==> src/rtl/rx_module.sv <==
// UART receiver: 16x oversampled, 5..8 data bits, optional even parity, 1..4 stop bits.
// Line is double-flopped; the FSM and datapath only move on baud_en_i ticks.
module rx_module #(
   parameter int MAX_UART_DATA_W    = 8,
   parameter int STOP_CONF_WIDTH    = 2,
   parameter int DATA_CONF_WIDTH    = 2,
   parameter int SAMPLE_COUNT_WIDTH = 4,
   parameter int TOTAL_CONF_WIDTH   = 5
) (
   input  logic                        clk_i,
   input  logic                        rst_i,
   input  logic                        baud_en_i,
   input  logic                        rx_en_i,
   input  logic [TOTAL_CONF_WIDTH-1:0] rx_conf_i,
   input  logic                        uart_rx_i,
   output logic [MAX_UART_DATA_W-1:0]  rx_data_o,
   output logic                        rx_done_o,
   output logic                        rx_busy_o,
   output logic                        parity_err_o,
   output logic                        frame_err_o
);

   localparam int BIT_W = (MAX_UART_DATA_W > 1) ? $clog2(MAX_UART_DATA_W) : 1;
   localparam logic [SAMPLE_COUNT_WIDTH-1:0] C_MID =
      SAMPLE_COUNT_WIDTH'((1 << (SAMPLE_COUNT_WIDTH - 1)) - 1);
   localparam logic [SAMPLE_COUNT_WIDTH-1:0] C_END = {SAMPLE_COUNT_WIDTH{1'b1}};

   typedef enum logic [2:0] {
      ST_RESET,
      ST_IDLE,
      ST_START,
      ST_DATA,
      ST_PARITY,
      ST_STOP,
      ST_DONE
   } state_t;

   state_t                          r_state;
   state_t                          w_state_next;
   logic [1:0]                      r_sync;
   logic                            w_rx;
   logic [SAMPLE_COUNT_WIDTH-1:0]   r_cnt;
   logic [BIT_W-1:0]                r_bit_idx;
   logic [BIT_W-1:0]                r_last_idx;
   logic [STOP_CONF_WIDTH-1:0]      r_stop_idx;
   logic [STOP_CONF_WIDTH-1:0]      r_stop_last;
   logic                            r_par_en;
   logic                            r_par_acc;
   logic                            r_par_err;
   logic                            r_frame_acc;
   logic [MAX_UART_DATA_W-1:0]      r_shift;
   logic                            w_mid;
   logic                            w_end;
   logic                            w_done_entry;

   // Synchroniser idles high so reset never looks like a start bit.
   always_ff @(posedge clk_i or posedge rst_i) begin
      if (rst_i) r_sync <= 2'b11;
      else       r_sync <= {r_sync[0], uart_rx_i};
   end

   assign w_rx         = r_sync[1];
   assign w_mid        = (r_cnt == C_MID);
   assign w_end        = (r_cnt == C_END);
   assign w_done_entry = (r_state == ST_STOP) && (w_state_next == ST_DONE);
   assign rx_busy_o    = (r_state == ST_START) || (r_state == ST_DATA) ||
                         (r_state == ST_PARITY) || (r_state == ST_STOP);

   always_ff @(posedge clk_i or posedge rst_i) begin
      if (rst_i) r_state <= ST_RESET;
      else       r_state <= w_state_next;
   end

   always_comb begin
      w_state_next = r_state;
      if (baud_en_i) begin
         case (r_state)
            ST_RESET:  if (rx_en_i) w_state_next = ST_IDLE;
            ST_IDLE:   if (!w_rx) w_state_next = ST_START;
            ST_START:  if (w_mid) w_state_next = w_rx ? ST_IDLE : ST_DATA;
            ST_DATA:   if (w_end && (r_bit_idx == r_last_idx))
                          w_state_next = r_par_en ? ST_PARITY : ST_STOP;
            ST_PARITY: if (w_end) w_state_next = ST_STOP;
            // Done is entered at the centre of the last stop bit, not its end.
            ST_STOP:   if (w_end && (r_stop_idx == r_stop_last)) w_state_next = ST_DONE;
            ST_DONE:   w_state_next = rx_en_i ? ST_IDLE : ST_RESET;
            default:   w_state_next = ST_RESET;
         endcase
      end
   end

   always_ff @(posedge clk_i or posedge rst_i) begin
      if (rst_i) begin
         r_cnt        <= '0;
         r_bit_idx    <= '0;
         r_last_idx   <= '0;
         r_stop_idx   <= '0;
         r_stop_last  <= '0;
         r_par_en     <= 1'b0;
         r_par_acc    <= 1'b0;
         r_par_err    <= 1'b0;
         r_frame_acc  <= 1'b0;
         r_shift      <= '0;
         rx_data_o    <= '0;
         rx_done_o    <= 1'b0;
         parity_err_o <= 1'b0;
         frame_err_o  <= 1'b0;
      end else begin
         rx_done_o <= w_done_entry;
         if (baud_en_i) begin
            case (r_state)
               ST_IDLE: if (!w_rx) begin
                  r_cnt       <= '0;
                  r_bit_idx   <= '0;
                  r_stop_idx  <= '0;
                  r_shift     <= '0;
                  r_par_acc   <= 1'b0;
                  r_par_err   <= 1'b0;
                  r_frame_acc <= 1'b0;
                  r_last_idx  <= BIT_W'(4) +
                                 BIT_W'(rx_conf_i[TOTAL_CONF_WIDTH-1 -: DATA_CONF_WIDTH]);
                  r_stop_last <= rx_conf_i[STOP_CONF_WIDTH:1];
                  r_par_en    <= rx_conf_i[0];
               end
               ST_START: r_cnt <= w_mid ? '0 : r_cnt + 1'b1;
               // Counter wraps 15 -> 0 naturally, lining up the next bit.
               ST_DATA: begin
                  r_cnt <= r_cnt + 1'b1;
                  if (w_end) begin
                     r_shift[r_bit_idx] <= w_rx;
                     r_par_acc          <= r_par_acc ^ w_rx;
                     r_bit_idx          <= r_bit_idx + 1'b1;
                  end
               end
               ST_PARITY: begin
                  r_cnt <= r_cnt + 1'b1;
                  if (w_end) r_par_err <= w_rx ^ r_par_acc;
               end
               ST_STOP: begin
                  r_cnt <= r_cnt + 1'b1;
                  if (w_end) begin
                     if (!w_rx) r_frame_acc <= 1'b1;
                     r_stop_idx <= r_stop_idx + 1'b1;
                  end
               end
               default: ;
            endcase
         end
         if (w_done_entry) begin
            rx_data_o    <= r_shift;
            parity_err_o <= r_par_en & r_par_err;
            frame_err_o  <= r_frame_acc | ~w_rx;
         end
      end
   end

endmodule

==> config.mk <==
export PLATFORM = asap7
export DESIGN_NAME = rx_module
export DESIGN_NICKNAME = d
export VERILOG_FILES = /design/src/rtl/rx_module.sv
export SDC_FILE = /design/constraint.sdc
export NUM_CORES = 1
export LEC_CHECK = 0
export ABC_AREA = 1
export BUFFER_PORTS_ARGS = -buffer_cell BUFx2_ASAP7_75t_R
export CAP_MARGIN = 20
export CORE_AREA = 1 1 9 9.2
export CORNER = BC
export DETAILED_ROUTE_END_ITERATION = 16
export DIE_AREA = 0 0 10 10.2
export GPL_ROUTABILITY_DRIVEN = 0
export GPL_TIMING_DRIVEN = 0
export PLACE_DENSITY = 0.79
export SLEW_MARGIN = 10
export SYNTH_ARGS = -nofsm -noshare
export SYNTH_HDL_FRONTEND = slang
export SYNTH_SLANG_ARGS = --single-unit
==> constraint.sdc <==
# times in ps, capacitances in fF
create_clock -name clk_i -period 265 [get_ports clk_i]
set_input_delay 26.5 -clock clk_i [delete_from_list [all_inputs] [get_ports clk_i]]
set_output_delay 26.5 -clock clk_i [all_outputs]
set_load 1 [all_outputs]
Word-level counts from Yosys, hierarchy flattened
Index checks and enable logic that the tools add are counted.
{ "totals": {"inputBits": 10, "reg_bits": 42, "wordCells": 94} }
{ "op_classes": {"bitwise": 4, "magnitude_cmp": 2, "n_reduce_logical": 19, "eq_ne": 16, "add_sub_neg": 4, "muxes": 33} }
{ "op_table": {"columns": ["op", "n"], "rows": [
  ["two-way mux 3 bit", 9],
  ["one-hot mux 3 bit (7 select lines)", 1],
  ["two-way mux 8 bit", 2],
  ["one-hot mux 8 bit (2 select lines)", 1],
  ["== test 3 bit (second input constant)", 4],
  ["one-hot mux 4 bit (3 select lines)", 1],
  ["AND reduction 4 bit", 3],
  ["!= test 2 bit (second input constant)", 5],
  ["bitwise mux 8 bit", 1],
  ["two-way mux 4 bit", 2],
  ["two-way mux 1 bit", 7],
  ["== test 3 x 2 -> 1 bit (second input constant)", 2],
  ["two-way mux 2 bit", 3],
  ["one-hot mux 1 bit (2 select lines)", 3],
  ["one-hot mux 3 bit (2 select lines)", 1],
  ["AND reduction 3 bit", 2],
  ["nonzero test 2 bit", 3],
  ["AND reduction 5 bit", 1],
  ["adder 4 x 1 -> 4 bit (second input constant)", 1],
  ["== test 4 x 3 -> 1 bit (second input constant)", 1],
  ["== test 4 bit (second input constant)", 1],
  ["logical AND 1 bit", 4],
  ["< comparator 3 x 4 -> 1 bit (second input constant)", 1],
  ["one-hot mux 2 bit (2 select lines)", 1],
  ["other kinds (16)", 18]
]} }

Logic depth before layout (Yosys ltp)
Gate-level depths: netlist (run 1).
{ "depth": {"depth_word": 7, "ltp_mapped": 11, "mapped_depth_nobuf": 10} }

Worst setup path before layout (run 1)
No wires, ideal clock.
{ "synth_timing": {"kind": "register to register", "start": "register r_state[1]", "end": "register r_bit_idx[2]", "arrival_time_ps": 191.3, "path_buffers": 1, "setup_slack_ps": 59.1, "stages_incl_launch_ff": 10, "t_required_ps": 250.4, "synth_period_minus_slack_ps": 205.9, "setup_time_ps": 14.6, "path_cell_list": "DFFASRHQNx1 > INVx4 > NOR2x2 > NAND2x2 > INVx1 > AO21x2 > NOR2x2 > BUFx4f > AO21x1 > OA21x2"} }
{ "synth_between": {"elab_chain_len": 3, "elab_cells_between_ends": 7, "cone_classes": "eq/ne: 4; mux: 1; reduce/logical: 2"} }
{ "synth_lines": {"columns": ["item", "line", "source"], "rows": [
  ["from (decl)", "38", "state_t r_state;"],
  ["from (signal assigned)", "71", "else r_state <= w_state_next;"],
  ["== test 3 x 2 -> 1 bit / == test 3 x 1 -> 1 bit (equally long branches)", "111", "case (r_state)"],
  ["!= test 2 bit (no line) / nonzero test 2 bit (equally long branches)", null, null],
  ["AND reduction 4 bit (no line)", null, null],
  ["to (signal assigned)", "132", "r_bit_idx <= r_bit_idx + 1'b1;"],
  ["to (decl)", "43", "logic [BIT_W-1:0] r_bit_idx;"]
]} }
Several ways; a longest one is shown, not always the timed one.
A chain may end at the register's enable or synchronous reset.

Worst setup path after layout (run 1)
Same ends and word-level chain as after synthesis.

==> results by group, run 1 <==
Timing
  – Min Hold Slack: between 5 and 6 ps
  – Setup_tns: 0 ps
  – Slew @ Worst Pin: about 77 ps
  – RSZ-0062 raised after global routing: false
  – F_max: approximately 4400 MHz
  – # setup viols final: 0
  – Final hold violations: 0
  – Worst relative slew slack: between 70% and 80%
  – Tmin final: roughly 230 ps
  – Slew Limit Fails: 0
  – Final worst slack: approximately 37 ps
  – Fin crit share: 85.9%
  – Setup Skew: between 4 and 5 ps

Clock tree
  – TritonCTS buffer count: 5
  – CTS clk-pin slew, worst paths: around 30 ps
  – Max H-tree Level: 2
  – CTS tree: done
  – Clock Tree Buf Depth: 2
  – # clock sinks: 42
  – Clk Latency, worst-skew pair: between 40 and 50 ps
  – Root Driver: BUFx2

Floorplan
  – Chip width: roughly 10 microns
  – Die area: 102 sq um
  – Row cnt: 30
  – Initial Util: between 50% and 60%
  – Core footprint: 64.3 sq um
  – Die Height: a little over 10 microns
  – Io pins: 22

Detailed routing
  – Via-to-Cell Ratio: between 5 and 6
  – First-pass iteration count of the detailed router: 2
  – Via count: 2,328
  – Wire per inst: around 1.3 microns
  – WL final: 548 microns
  – Antenna violation net count after detailed routing: 0
  – DRC Markers: 0
  – DRT iter0 DRCs: 46

Run status
  – Status: finished, final reports clean

Yosys
  – Unique masters post-synth: 33
  – Post-Syn Area: ~37 sq um
  – Synth warn: 1
  – Syn_area_per_cell: around 0.14 sq um
  – Sequential area share after synthesis: a little over two fifths
  – Cells after synthesis: 271
  – Seq cells post-synth: 42

Global route
  – Vias in the first global route: approximately 2.2k
  – Gr ovfl total: 0
  – First-pass GRT wire length: ~950 microns
  – Largest net degree at the start of global routing: 19
  – Gr usage total: approximately 7.3%

Setup path
  – Worst setup EP type: flip-flop
  – Critical Path AT: around 260 ps
  – Worst setup SP type: flip-flop
  – WP data required: roughly 300 ps
  – Largest fanout on the critical path: 10
  – Crit Path Category: reg -> reg

Layout
  – Final core utilization: 67.8%
  – Area Overhead vs Synth: 18.6%
  – Share of layout cells above drive strength 1: 25.4%
  – Nets: around 360
  – FILL cells: between 300 and 400
  – Inserted Diodes: 0

Placement
  – Pre-CTS WS: roughly 46 ps
  – Final HPWL DP: 442 microns
  – Port bufs: 20

Pwr
  – Worst vdd ir: approximately 5100 uV
  – Pwr Density: about 25,000 nW/um^2
  – Leak pwr: approximately 0.021 uW

Run
  – Maxcap violations: 0

Min path
  – Hold Path Class: in -> reg
-- worst max-delay path: stages, from the launching register on --
cell         delay, ps
DFFASRHQNx1         64
INVx4               18
NOR2x2              14
NAND2x2             12
INVx1               14
AO21x2              29
NOR2x2              12
BUFx4f              18
AO21x1              15
OA21x2              16
-- cells in the final DEF, fill, tap and decap left out, types with 4 or more instances in the layout --
master | synthesis | final
NOR3x1 | 11 | 11
INVx2 | 5 | 5
AND3x1 | 13 | 13
XOR2x2 | 4 | 4
NAND2x1 | 15 | 15
OAI21x1 | 6 | 6
DFFASRHQNx1 | 42 | 42
INVx1 | 54 | 54
OAI22x1 | 9 | 9
NOR2x1 | 35 | 35
TIEHIx1 | 1 | 42
AND2x2 | 7 | 7
OA21x2 | 14 | 14
AOI21x1 | 15 | 15
AO21x1 | 12 | 12
BUFx2 | 6 | 39
-- Yosys cell counts --
cell         instances  area [sq um]
BUFx3                3         0.262
BUFx2                6         0.437
AO21x1              12          1.05
AOI21x1             15          1.75
OR4x1                1         0.102
INVx2                5         0.292
NOR2x2               3         0.437
NAND3x2              1         0.292
NAND2x1             15          1.31
OA21x2              14          1.43
NOR2x1              35          3.06
NAND2x2              1         0.146
NAND3x1              1         0.160
AOI22x1              1         0.146
DFFASRHQNx1         42          15.9
XNOR2x1              1         0.175
INVx3                1        0.0729
NOR3x1              11          1.76
AO21x2               1         0.102
AND2x2               7         0.612
XNOR2x2              1         0.160
OR5x1                1         0.117
BUFx6f               2         0.292
AO22x1               1         0.131
BUFx4f               1         0.117
AO32x1               1         0.117
OAI22x1              9          1.31
AND3x1              13          1.14
INVx1               54          2.36
OAI21x1              6         0.700
INVx4                1        0.0875
XOR2x2               4         0.642
TIEHIx1              1        0.0437
-- sequential cells by signal, summed over array words and instances, names as in the netlist --
register,count
rx_data_o,8
r_par_acc,1
r_shift,8
r_par_en,1
r_cnt,4
r_sync,2
r_stop_idx,2
r_stop_last,2
rx_done_o,1
r_frame_acc,1
parity_err_o,1
r_state,3
r_last_idx,3
r_bit_idx,3
frame_err_o,1
r_par_err,1
-- layout make-up --
type,instances,area (sq um),share of cell area (%)
tap,60,1.75,4.02
sequential,42,15.9,36.5
clock buffer,7,0.773,1.77
inverter,61,2.81,6.46
tie,42,1.84,4.22
multi-input combinational,155,16.9,38.7
timing repair buffer,30,2.42,5.56
clock inverter,1,0.0875,0.201
buffer,12,1.11,2.54
-- cell families (layout without fill, tap and decap cells) --
group                  Yosys count  count (layout)  share of synthesized area (%)
AO/OA/AOI/OAI                   60              60                           18.3
flip-flops                      42              42                           43.3
XOR/XNOR                         6               6                           2.66
buffers and inverters           73             111                           10.7
AND/OR/NAND/NOR                 89              89                           24.9
other                            1              42                          0.119
-- final timing paths --
kind | from | to | cells after the start | slack (ps)
max in group asynchronous | rst_i | r_sync[0]$_DFF_PP1_ | 4 | 185
worst min-delay path | baud_en_i | r_state[0]$_DFF_PP0_ | 3 | 5
worst max register to register | r_state[1]$_DFF_PP0_ | r_bit_idx[2]$_DFFE_PP0P_ | 9 | 37
worst max-delay path | r_state[1]$_DFF_PP0_ | r_bit_idx[2]$_DFFE_PP0P_ | 9 | 37
min in group asynchronous | rst_i | rx_data_o[4]$_DFFE_PP0P_ | 3 | 9
worst min register to register | r_sync[0]$_DFF_PP1_ | r_sync[1]$_DFF_PP1_ | 1 | 31
-- repair_timing --
item,4_1_cts,5_1_grt
setup buffers,0,0
endpoints found under the hold margin,16,0
hold buffers,8,0
setup endpoints to repair,0,0
gates resized for setup,0,0
-- routing by layer --
layer	global-route usage (%)	routed length (microns)
M2	16.8	215
M3	14.3	271
M4	2.28	46
M5	2.01	15
M6	0	0
M7	0	0
-- metrics by stage --
stage                     cell area, sq um  power (uW)  cells
final                                 43.6        1080    410
after floorplan                       38.5         869    312
after detailed placement              42.1         929    394
after CTS                             43.6        1080    410
after global placement                41.7         919    392
after global routing                  43.6        1120    410
-- power by group --
group	leakage (uW)	total (uW)	switching [uW]	internal, uW
logic	0.0156	562	328	234
clock network	0.000663	150	79.4	70.8
registers	0.00456	364	67.4	297
total	0.0208	1080	475	601
Note: power is estimated with default switching activity, not from simulation.
==> run 2, diff against run 1 <==
--- a/config.mk
+++ b/config.mk
@@ -6,15 +6,16 @@
 export NUM_CORES = 1
 export LEC_CHECK = 0
 export ABC_AREA = 1
+export ABC_CLOCK_PERIOD_IN_PS = 265
 export BUFFER_PORTS_ARGS = -buffer_cell BUFx2_ASAP7_75t_R
 export CAP_MARGIN = 20
-export CORE_AREA = 1 1 9 9.2
+export CORE_AREA = 1 1 11.4 11.6
 export CORNER = BC
 export DETAILED_ROUTE_END_ITERATION = 16
-export DIE_AREA = 0 0 10 10.2
+export DIE_AREA = 0 0 12.4 12.6
 export GPL_ROUTABILITY_DRIVEN = 0
 export GPL_TIMING_DRIVEN = 0
-export PLACE_DENSITY = 0.79
+export SKIP_LAST_GASP = 1
 export SLEW_MARGIN = 10
 export SYNTH_ARGS = -nofsm -noshare
 export SYNTH_HDL_FRONTEND = slang
==> run 2 against run 1 <==
Final cell count up 4.1%. Global-route usage down 2.5 points. Sequential share of layout area down 0.30 points. Hold slack worse by 0.19 ps. Core utilization down 26 points. Largest power group unchanged. Critical endpoint unchanged. Maximum frequency down 0.82%. Clock-buffer cell count down 2.
==> results by group, run 2 (synthesized netlist as in run 1, its figures left out) <==
Pwr
  – Total Power: 1050 uW (-2.8%)
  – Leak pwr: 0.0207 uW (-0.68%)
  – Pwr Density: 23,800 nW/um^2 (-3.6%)
  – Worst vdd ir: 5200 uV (+1.3%)

Timing
  – Worst relative slew slack: 73.6% (-2.5 points)
  – F_max: 4360 MHz (-0.82%)
  – Setup Skew: 4.36 ps (-0.0423 ps)
  – Slew @ Worst Pin: 84.5 ps (+8.03 ps)
  – # setup viols final: 0 (unchanged)
  – Fin crit share: 86.6% (+0.71 points)
  – Final worst slack: 35.5 ps (-1.87 ps)
  – Tmin final: 229 ps (+1.87 ps)
  – Slew Limit Fails: 0 (unchanged)
  – Final hold violations: 0 (unchanged)
  – Setup_tns: 0 ps (unchanged)
  – RSZ-0062 raised after global routing: false

Setup path
  – Worst setup EP type: flip-flop
  – Worst setup SP type: flip-flop
  – Largest fanout on the critical path: 10 (unchanged)
  – Setup crit start: r_state[1]$_DFF_PP0_
  – Critical Path AT: 259 ps (+4 ps)
  – Most frequent cell on the critical path: NOR2x2
  – Worst path max stage delay: 66 ps (about the same)
  – R2r worst-path depth: 9 (unchanged)
  – Worst reg2reg startpoint: r_state[1]$_DFF_PP0_
  – CP max-delay cell: DFFASRHQNx1
  – R2R Setup Slk: 36 ps (-2 ps)
  – Crit Path Category: reg -> reg
  – RR Endpoint: r_bit_idx[2]$_DFFE_PP0P_
  – WP data required: 295 ps (+2 ps)
  – Worst setup endpoint: r_bit_idx[2]$_DFFE_PP0P_
  – Critical path cell sequence: INVx4 > NOR2x2 > NAND2x2 > INVx1 > AO21x2 > NOR2x2 > BUFx4f > AO21x1 > OA21x2

Layout
  – Most common library cell in the layout ignoring fill and taps: INVx1
  – Final core utilization: 41.3% (-26 points)
  – Area Overhead vs Synth: 19.6%
  – Most frequent cells in the layout: INVx1 (54), DFFASRHQNx1 (42), TIEHIx1 (42), BUFx2 (40), NOR2x1 (35)
  – Inserted Diodes: 0 (unchanged)
  – Share of layout cells above drive strength 1: 25.6% (+0.21 points)
  – Nets: 360 (+0.28%)
  – Biggest regs: r_shift (8), rx_data_o (8), r_cnt (4)

Min path
  – Hold Path Class: in -> reg
  – Hold wc startpoint: rx_conf_i[4]

Clock tree
  – Clk Latency, worst-skew pair: 42 ps (+2 ps)
  – TritonCTS buffer count: 5 (unchanged)
  – # clock sinks: 42 (unchanged)
  – # resized after CTS: 0 (unchanged)
  – Clock Tree Buf Depth: 2 (unchanged)
  – CTS tree: done
  – Max H-tree Level: 2 (unchanged)
  – CTS clk-pin slew, worst paths: 33 ps (+3 ps)
  – Root Driver: BUFx2

Detailed routing
  – Antenna violation net count after detailed routing: 0 (unchanged)
  – Via-to-Cell Ratio: 5.30 (-6.6%)
  – DRT iter0 DRCs: 27 (-41%)
  – Via count: 2,265 (-2.7%)
  – M2 wire length: 244 microns (+13%)
  – DRC Markers: 0 (unchanged)
  – M3 Wirelength: 261 microns (-3.7%)
  – WL M4: 35 microns (-24%)
  – Wire per inst: 1.30 microns (-2.8%)
  – WL final: 555 microns (+1.3%)
  – First-pass iteration count of the detailed router: 4 (+2)

Global route
  – Largest net degree at the start of global routing: 19 (unchanged)
  – Gr ovfl total: 0 (unchanged)
  – Vias in the first global route: 2,091 (-3.4%)
  – Gr usage total: 4.77% (-2.5 points)
  – First-pass GRT wire length: 969 microns (+1.8%)

Floorplan
  – Io pins: 22 (unchanged)
  – Die area: 156 sq um (+53%)
  – Chip width: 12.4 microns (+24%)
  – Die Height: 12.6 microns (+24%)
  – Row cnt: 38 (+27%)
  – Initial Util: 34.5% (-23 points)
  – Core footprint: 106 sq um (+65%)

Run
  – Maxcap violations: 0 (unchanged)

Placement
  – Final HPWL DP: 451 microns (+2.1%)
  – Pre-CTS WS: 43.8 ps (-2.16 ps)
  – Port bufs: 20 (unchanged)

Run status
  – Status: finished, final reports clean
run 2: cell count changes in the layout (fill, tap and decap cells not counted), sizes merged:
cell | previous run | this run
INV | 62 | 64
BUF | 49 | 48
run 2: worst min-delay path by stage:
stage	end	slack [ps]	depth (start not counted)
final	r_last_idx[1]$_DFFE_PP0P_	5	3
after global routing	r_last_idx[1]$_DFFE_PP0P_	1	3
after CTS	r_sync[0]$_DFF_PP1_	0.8	3
after detailed placement	r_sync[0]$_DFF_PP1_	28	1
after global placement	r_sync[0]$_DFF_PP1_	28	1
after floorplan	r_sync[0]$_DFF_PP1_	17	0
run 2: area by class of cell:
class | count | area [sq um]
Fill cell | 543 | 62.4
Multi-Input combinational cell | 155 | 16.9
Sequential cell | 42 | 15.9
Inverter | 61 | 2.81
Timing Repair Buffer | 31 | 2.52
Tap cell | 76 | 2.22
Tie cell | 42 | 1.84
Buffer | 12 | 1.11
Clock buffer | 5 | 0.365
Clock inverter | 3 | 0.292
run 2: through the flow:
| step | instances | cell area, sq um | hold slack, ps |
|---|---|---|---|
| after global routing | 427 | 43.9 | 1.09 |
| after detailed placement | 410 | 42.6 | 27.6 |
| after global placement | 408 | 42.2 | 27.6 |
| after CTS | 426 | 43.9 | 0.835 |
| after floorplan | 312 | 38.5 | 16.5 |
| final | 427 | 43.9 | 4.98 |
run 2: metal layers:
metal	track usage, %	part of all wire, %	vias to the layer above
M1	-	-	956
M2	11.3	44	1228
M3	8.94	47	70
M4	1.48	6.3	11
M5	1.76	2.5	0
M6	0	0	0
M7	0	0	-
run 2: timing repair:
| action | in CTS | in global routing |
|---|---|---|
| hold buffers | 8 | 1 |
| hold endpoints to repair | 16 | 1 |
| setup buffers | 0 | 0 |
run 2: critical path: cells and delay by family, from the launching register on:
kind / cells / cell delay (ps)
buffers and inverters: 3 / 50
and+or+nand+nor: 3 / 37
AOI/OAI and AO/OA: 3 / 60
DFF: 1 / 66
run 2: power by group:
group          switching (uW)  internal, uW  leakage [uW]  total (uW)
logic                     324           234        0.0157         558
clock network            89.7          35.3      0.000446         125
registers                66.9           297       0.00456         364
==> run 3, diff against run 2 <==
--- a/config.mk
+++ b/config.mk
@@ -11,10 +11,12 @@
 export CAP_MARGIN = 20
 export CORE_AREA = 1 1 11.4 11.6
 export CORNER = BC
+export CTS_BUF_LIST = BUFx2_ASAP7_75t_R
 export DETAILED_ROUTE_END_ITERATION = 16
 export DIE_AREA = 0 0 12.4 12.6
 export GPL_ROUTABILITY_DRIVEN = 0
 export GPL_TIMING_DRIVEN = 0
+export MAX_ROUTING_LAYER = M5
 export SKIP_LAST_GASP = 1
 export SLEW_MARGIN = 10
 export SYNTH_ARGS = -nofsm -noshare
==> run 3 against run 2 <==
Combinational power about the same. First-iteration DRC count increased by 15%. Sequential share of layout area unchanged. Via count decreased by 0.31%. Largest cell class unchanged. Hold slack got worse by 0.083 ps. Register-to-register slack about the same. Clock-buffer cell count unchanged. Final area unchanged. Final cell count unchanged.
==> results by group, run 3 (synthesized netlist as in run 1, its figures left out) <==
Floorplan
  – Die Height: 12.6 microns (unchanged)
  – Die area: 156 sq um (unchanged)
  – Initial Util: 34.5% (unchanged)
  – Core footprint: 106 sq um (unchanged)
  – Chip width: 12.4 microns (unchanged)
  – Io pins: 22 (unchanged)
  – Row cnt: 38 (unchanged)

Layout
  – Most frequent cells in the layout: INVx1 (54), DFFASRHQNx1 (42), TIEHIx1 (42), BUFx2 (40), NOR2x1 (35)
  – Inserted Diodes: 0 (unchanged)
  – Most common library cell in the layout ignoring fill and taps: INVx1
  – Nets: 360 (unchanged)
  – Biggest regs: r_shift (8), rx_data_o (8), r_cnt (4)
  – Share of layout cells above drive strength 1: 25.6% (unchanged)
  – Area Overhead vs Synth: 19.6% (unchanged)

Setup path
  – RR Endpoint: r_bit_idx[2]$_DFFE_PP0P_
  – Worst setup SP type: flip-flop
  – CP max-delay cell: DFFASRHQNx1
  – R2r worst-path depth: 9 (unchanged)
  – R2R Setup Slk: 35 ps (about the same)
  – WP data required: 295 ps (about the same)
  – Most frequent cell on the critical path: NOR2x2
  – Worst setup endpoint: r_bit_idx[2]$_DFFE_PP0P_
  – Worst setup EP type: flip-flop
  – Critical Path AT: 260 ps (about the same)
  – Cell count along the critical path: 9 (unchanged)
  – CP bufs+invs: 3 (unchanged)
  – Critical path cell sequence: INVx4 > NOR2x2 > NAND2x2 > INVx1 > AO21x2 > NOR2x2 > BUFx4f > AO21x1 > OA21x2
  – Crit Path Category: reg -> reg
  – Cell family with most CP delay: flip-flops
  – Worst reg2reg startpoint: r_state[1]$_DFF_PP0_
  – Largest fanout on the critical path: 10 (unchanged)
  – Setup crit start: r_state[1]$_DFF_PP0_
  – Worst path max stage delay: 66 ps (about the same)

Detailed routing
  – Wire per inst: 1.30 microns (+0.36%)
  – WL final: 557 microns (+0.36%)
  – Antenna violation net count after detailed routing: 0 (unchanged)
  – DRT iter0 DRCs: 31 (+15%)
  – Via count: 2,258 (-0.31%)
  – M2 wire length: 244 microns (unchanged)
  – Top sig layer: M5
  – M3 Wirelength: 262 microns (+0.38%)
  – First-pass iteration count of the detailed router: 4 (unchanged)
  – WL M4: 36 microns (+2.9%)
  – DRC Markers: 0 (unchanged)
  – Via-to-Cell Ratio: 5.29 (-0.31%)

Clock tree
  – CTS tree: done
  – TritonCTS buffer count: 5 (unchanged)
  – Clock Tree Buf Depth: 2 (unchanged)
  – Root Driver: BUFx2
  – Hold bufs inserted after CTS: 8 (unchanged)
  – # resized after CTS: 0 (unchanged)
  – CTS clk-pin slew, worst paths: 33 ps (about the same)
  – Clk Latency, worst-skew pair: 42 ps (about the same)
  – # clock sinks: 42 (unchanged)
  – Max H-tree Level: 2 (unchanged)
  – Postcts setup bufs: 0 (unchanged)

Timing
  – Slew Limit Fails: 0 (unchanged)
  – Final hold violations: 0 (unchanged)
  – Tmin final: 230 ps (+0.617 ps)
  – RSZ-0062 raised after global routing: false
  – F_max: 4350 MHz (-0.27%)
  – Worst relative slew slack: 73.0% (-0.61 points)
  – Fin crit share: 86.8% (+0.23 points)
  – Slew @ Worst Pin: 86.5 ps (+1.95 ps)
  – # setup viols final: 0 (unchanged)
  – Setup_tns: 0 ps (unchanged)
  – Min Hold Slack: 4.89 ps (-0.0833 ps)
  – Setup Skew: 4.35 ps (-0.0108 ps)

Global route
  – Gr usage total: 6.22% (+1.5 points)
  – Largest net degree at the start of global routing: 19 (unchanged)
  – First-pass GRT wire length: 967 microns (-0.21%)
  – Vias in the first global route: 2,092 (+0.048%)
  – Gr ovfl total: 0 (unchanged)

Run
  – Maxcap violations: 0 (unchanged)

Pwr
  – Total Power: 1050 uW (about the same)
  – Leak pwr: 0.0207 uW (unchanged)
  – Pwr Density: 23,800 nW/um^2 (about the same)
  – Worst vdd ir: 5210 uV (+0.10%)

Min path
  – Hold wc startpoint: rx_conf_i[2]
  – Hold Path Class: in -> reg

Run status
  – Status: finished, final reports clean

Placement
  – Port bufs: 20 (unchanged)
  – Final HPWL DP: 451 microns (unchanged)
==> run 3: cell counts in the layout (fill, tap and decap cells not counted) <==
Identical to the previous run, type by type.
==> run 3: routing by layer <==
layer	track usage, %	up-vias
M7	-	-
M6	-	0
M5	1.71	0
M4	1.48	12
M3	8.98	62
M2	11.3	1227
M1	-	957
==> run 3: worst register-to-register path: stages, from the launching register on <==
cell and delay (ps):
DFFASRHQNx1 66, INVx4 19, NOR2x2 15, NAND2x2 12
INVx1 15, AO21x2 30, NOR2x2 12, BUFx4f 18
AO21x1 15, OA21x2 16
==> run 3: area by class of cell <==
type,count,area (sq um)
Sequential cell,42,15.9
Multi-Input combinational cell,155,16.9
Fill cell,543,62.4
Tap cell,76,2.22
Timing Repair Buffer,31,2.52
Buffer,12,1.11
Clock inverter,3,0.292
Inverter,61,2.81
Clock buffer,5,0.365
Tie cell,42,1.84
==> run 3: through the flow <==
stage	instance area, sq um	setup slack (ps)	util (%)	cells
floorplan	38.5	59.1	-	312
global placement	42.2	42.5	39.7	408
detailed placement	42.6	43.7	40.1	410
CTS	43.9	36.1	41.2	426
global route	43.9	28.2	41.3	427
finish	43.9	34.9	41.3	427
==> run 3: worst min path at each step <==
stage	endpoint	slack, ps	depth (start not counted)
2_1_floorplan	r_sync[0]$_DFF_PP1_	17	0
4_1_cts	r_sync[0]$_DFF_PP1_	0.8	3
6_report	r_stop_last[1]$_DFFE_PP0P_	5	3
5_1_grt	r_last_idx[1]$_DFFE_PP0P_	1	3
3_5_place_dp	r_sync[0]$_DFF_PP1_	28	1
3_3_place_gp	r_sync[0]$_DFF_PP1_	28	1
==> run 3: report_power, final <==
group / total, uW / internal [uW] / switching, uW
Sequential: 363 / 297 / 66.8
Combinational: 558 / 234 / 324
Clock: 125 / 35.3 / 90.0
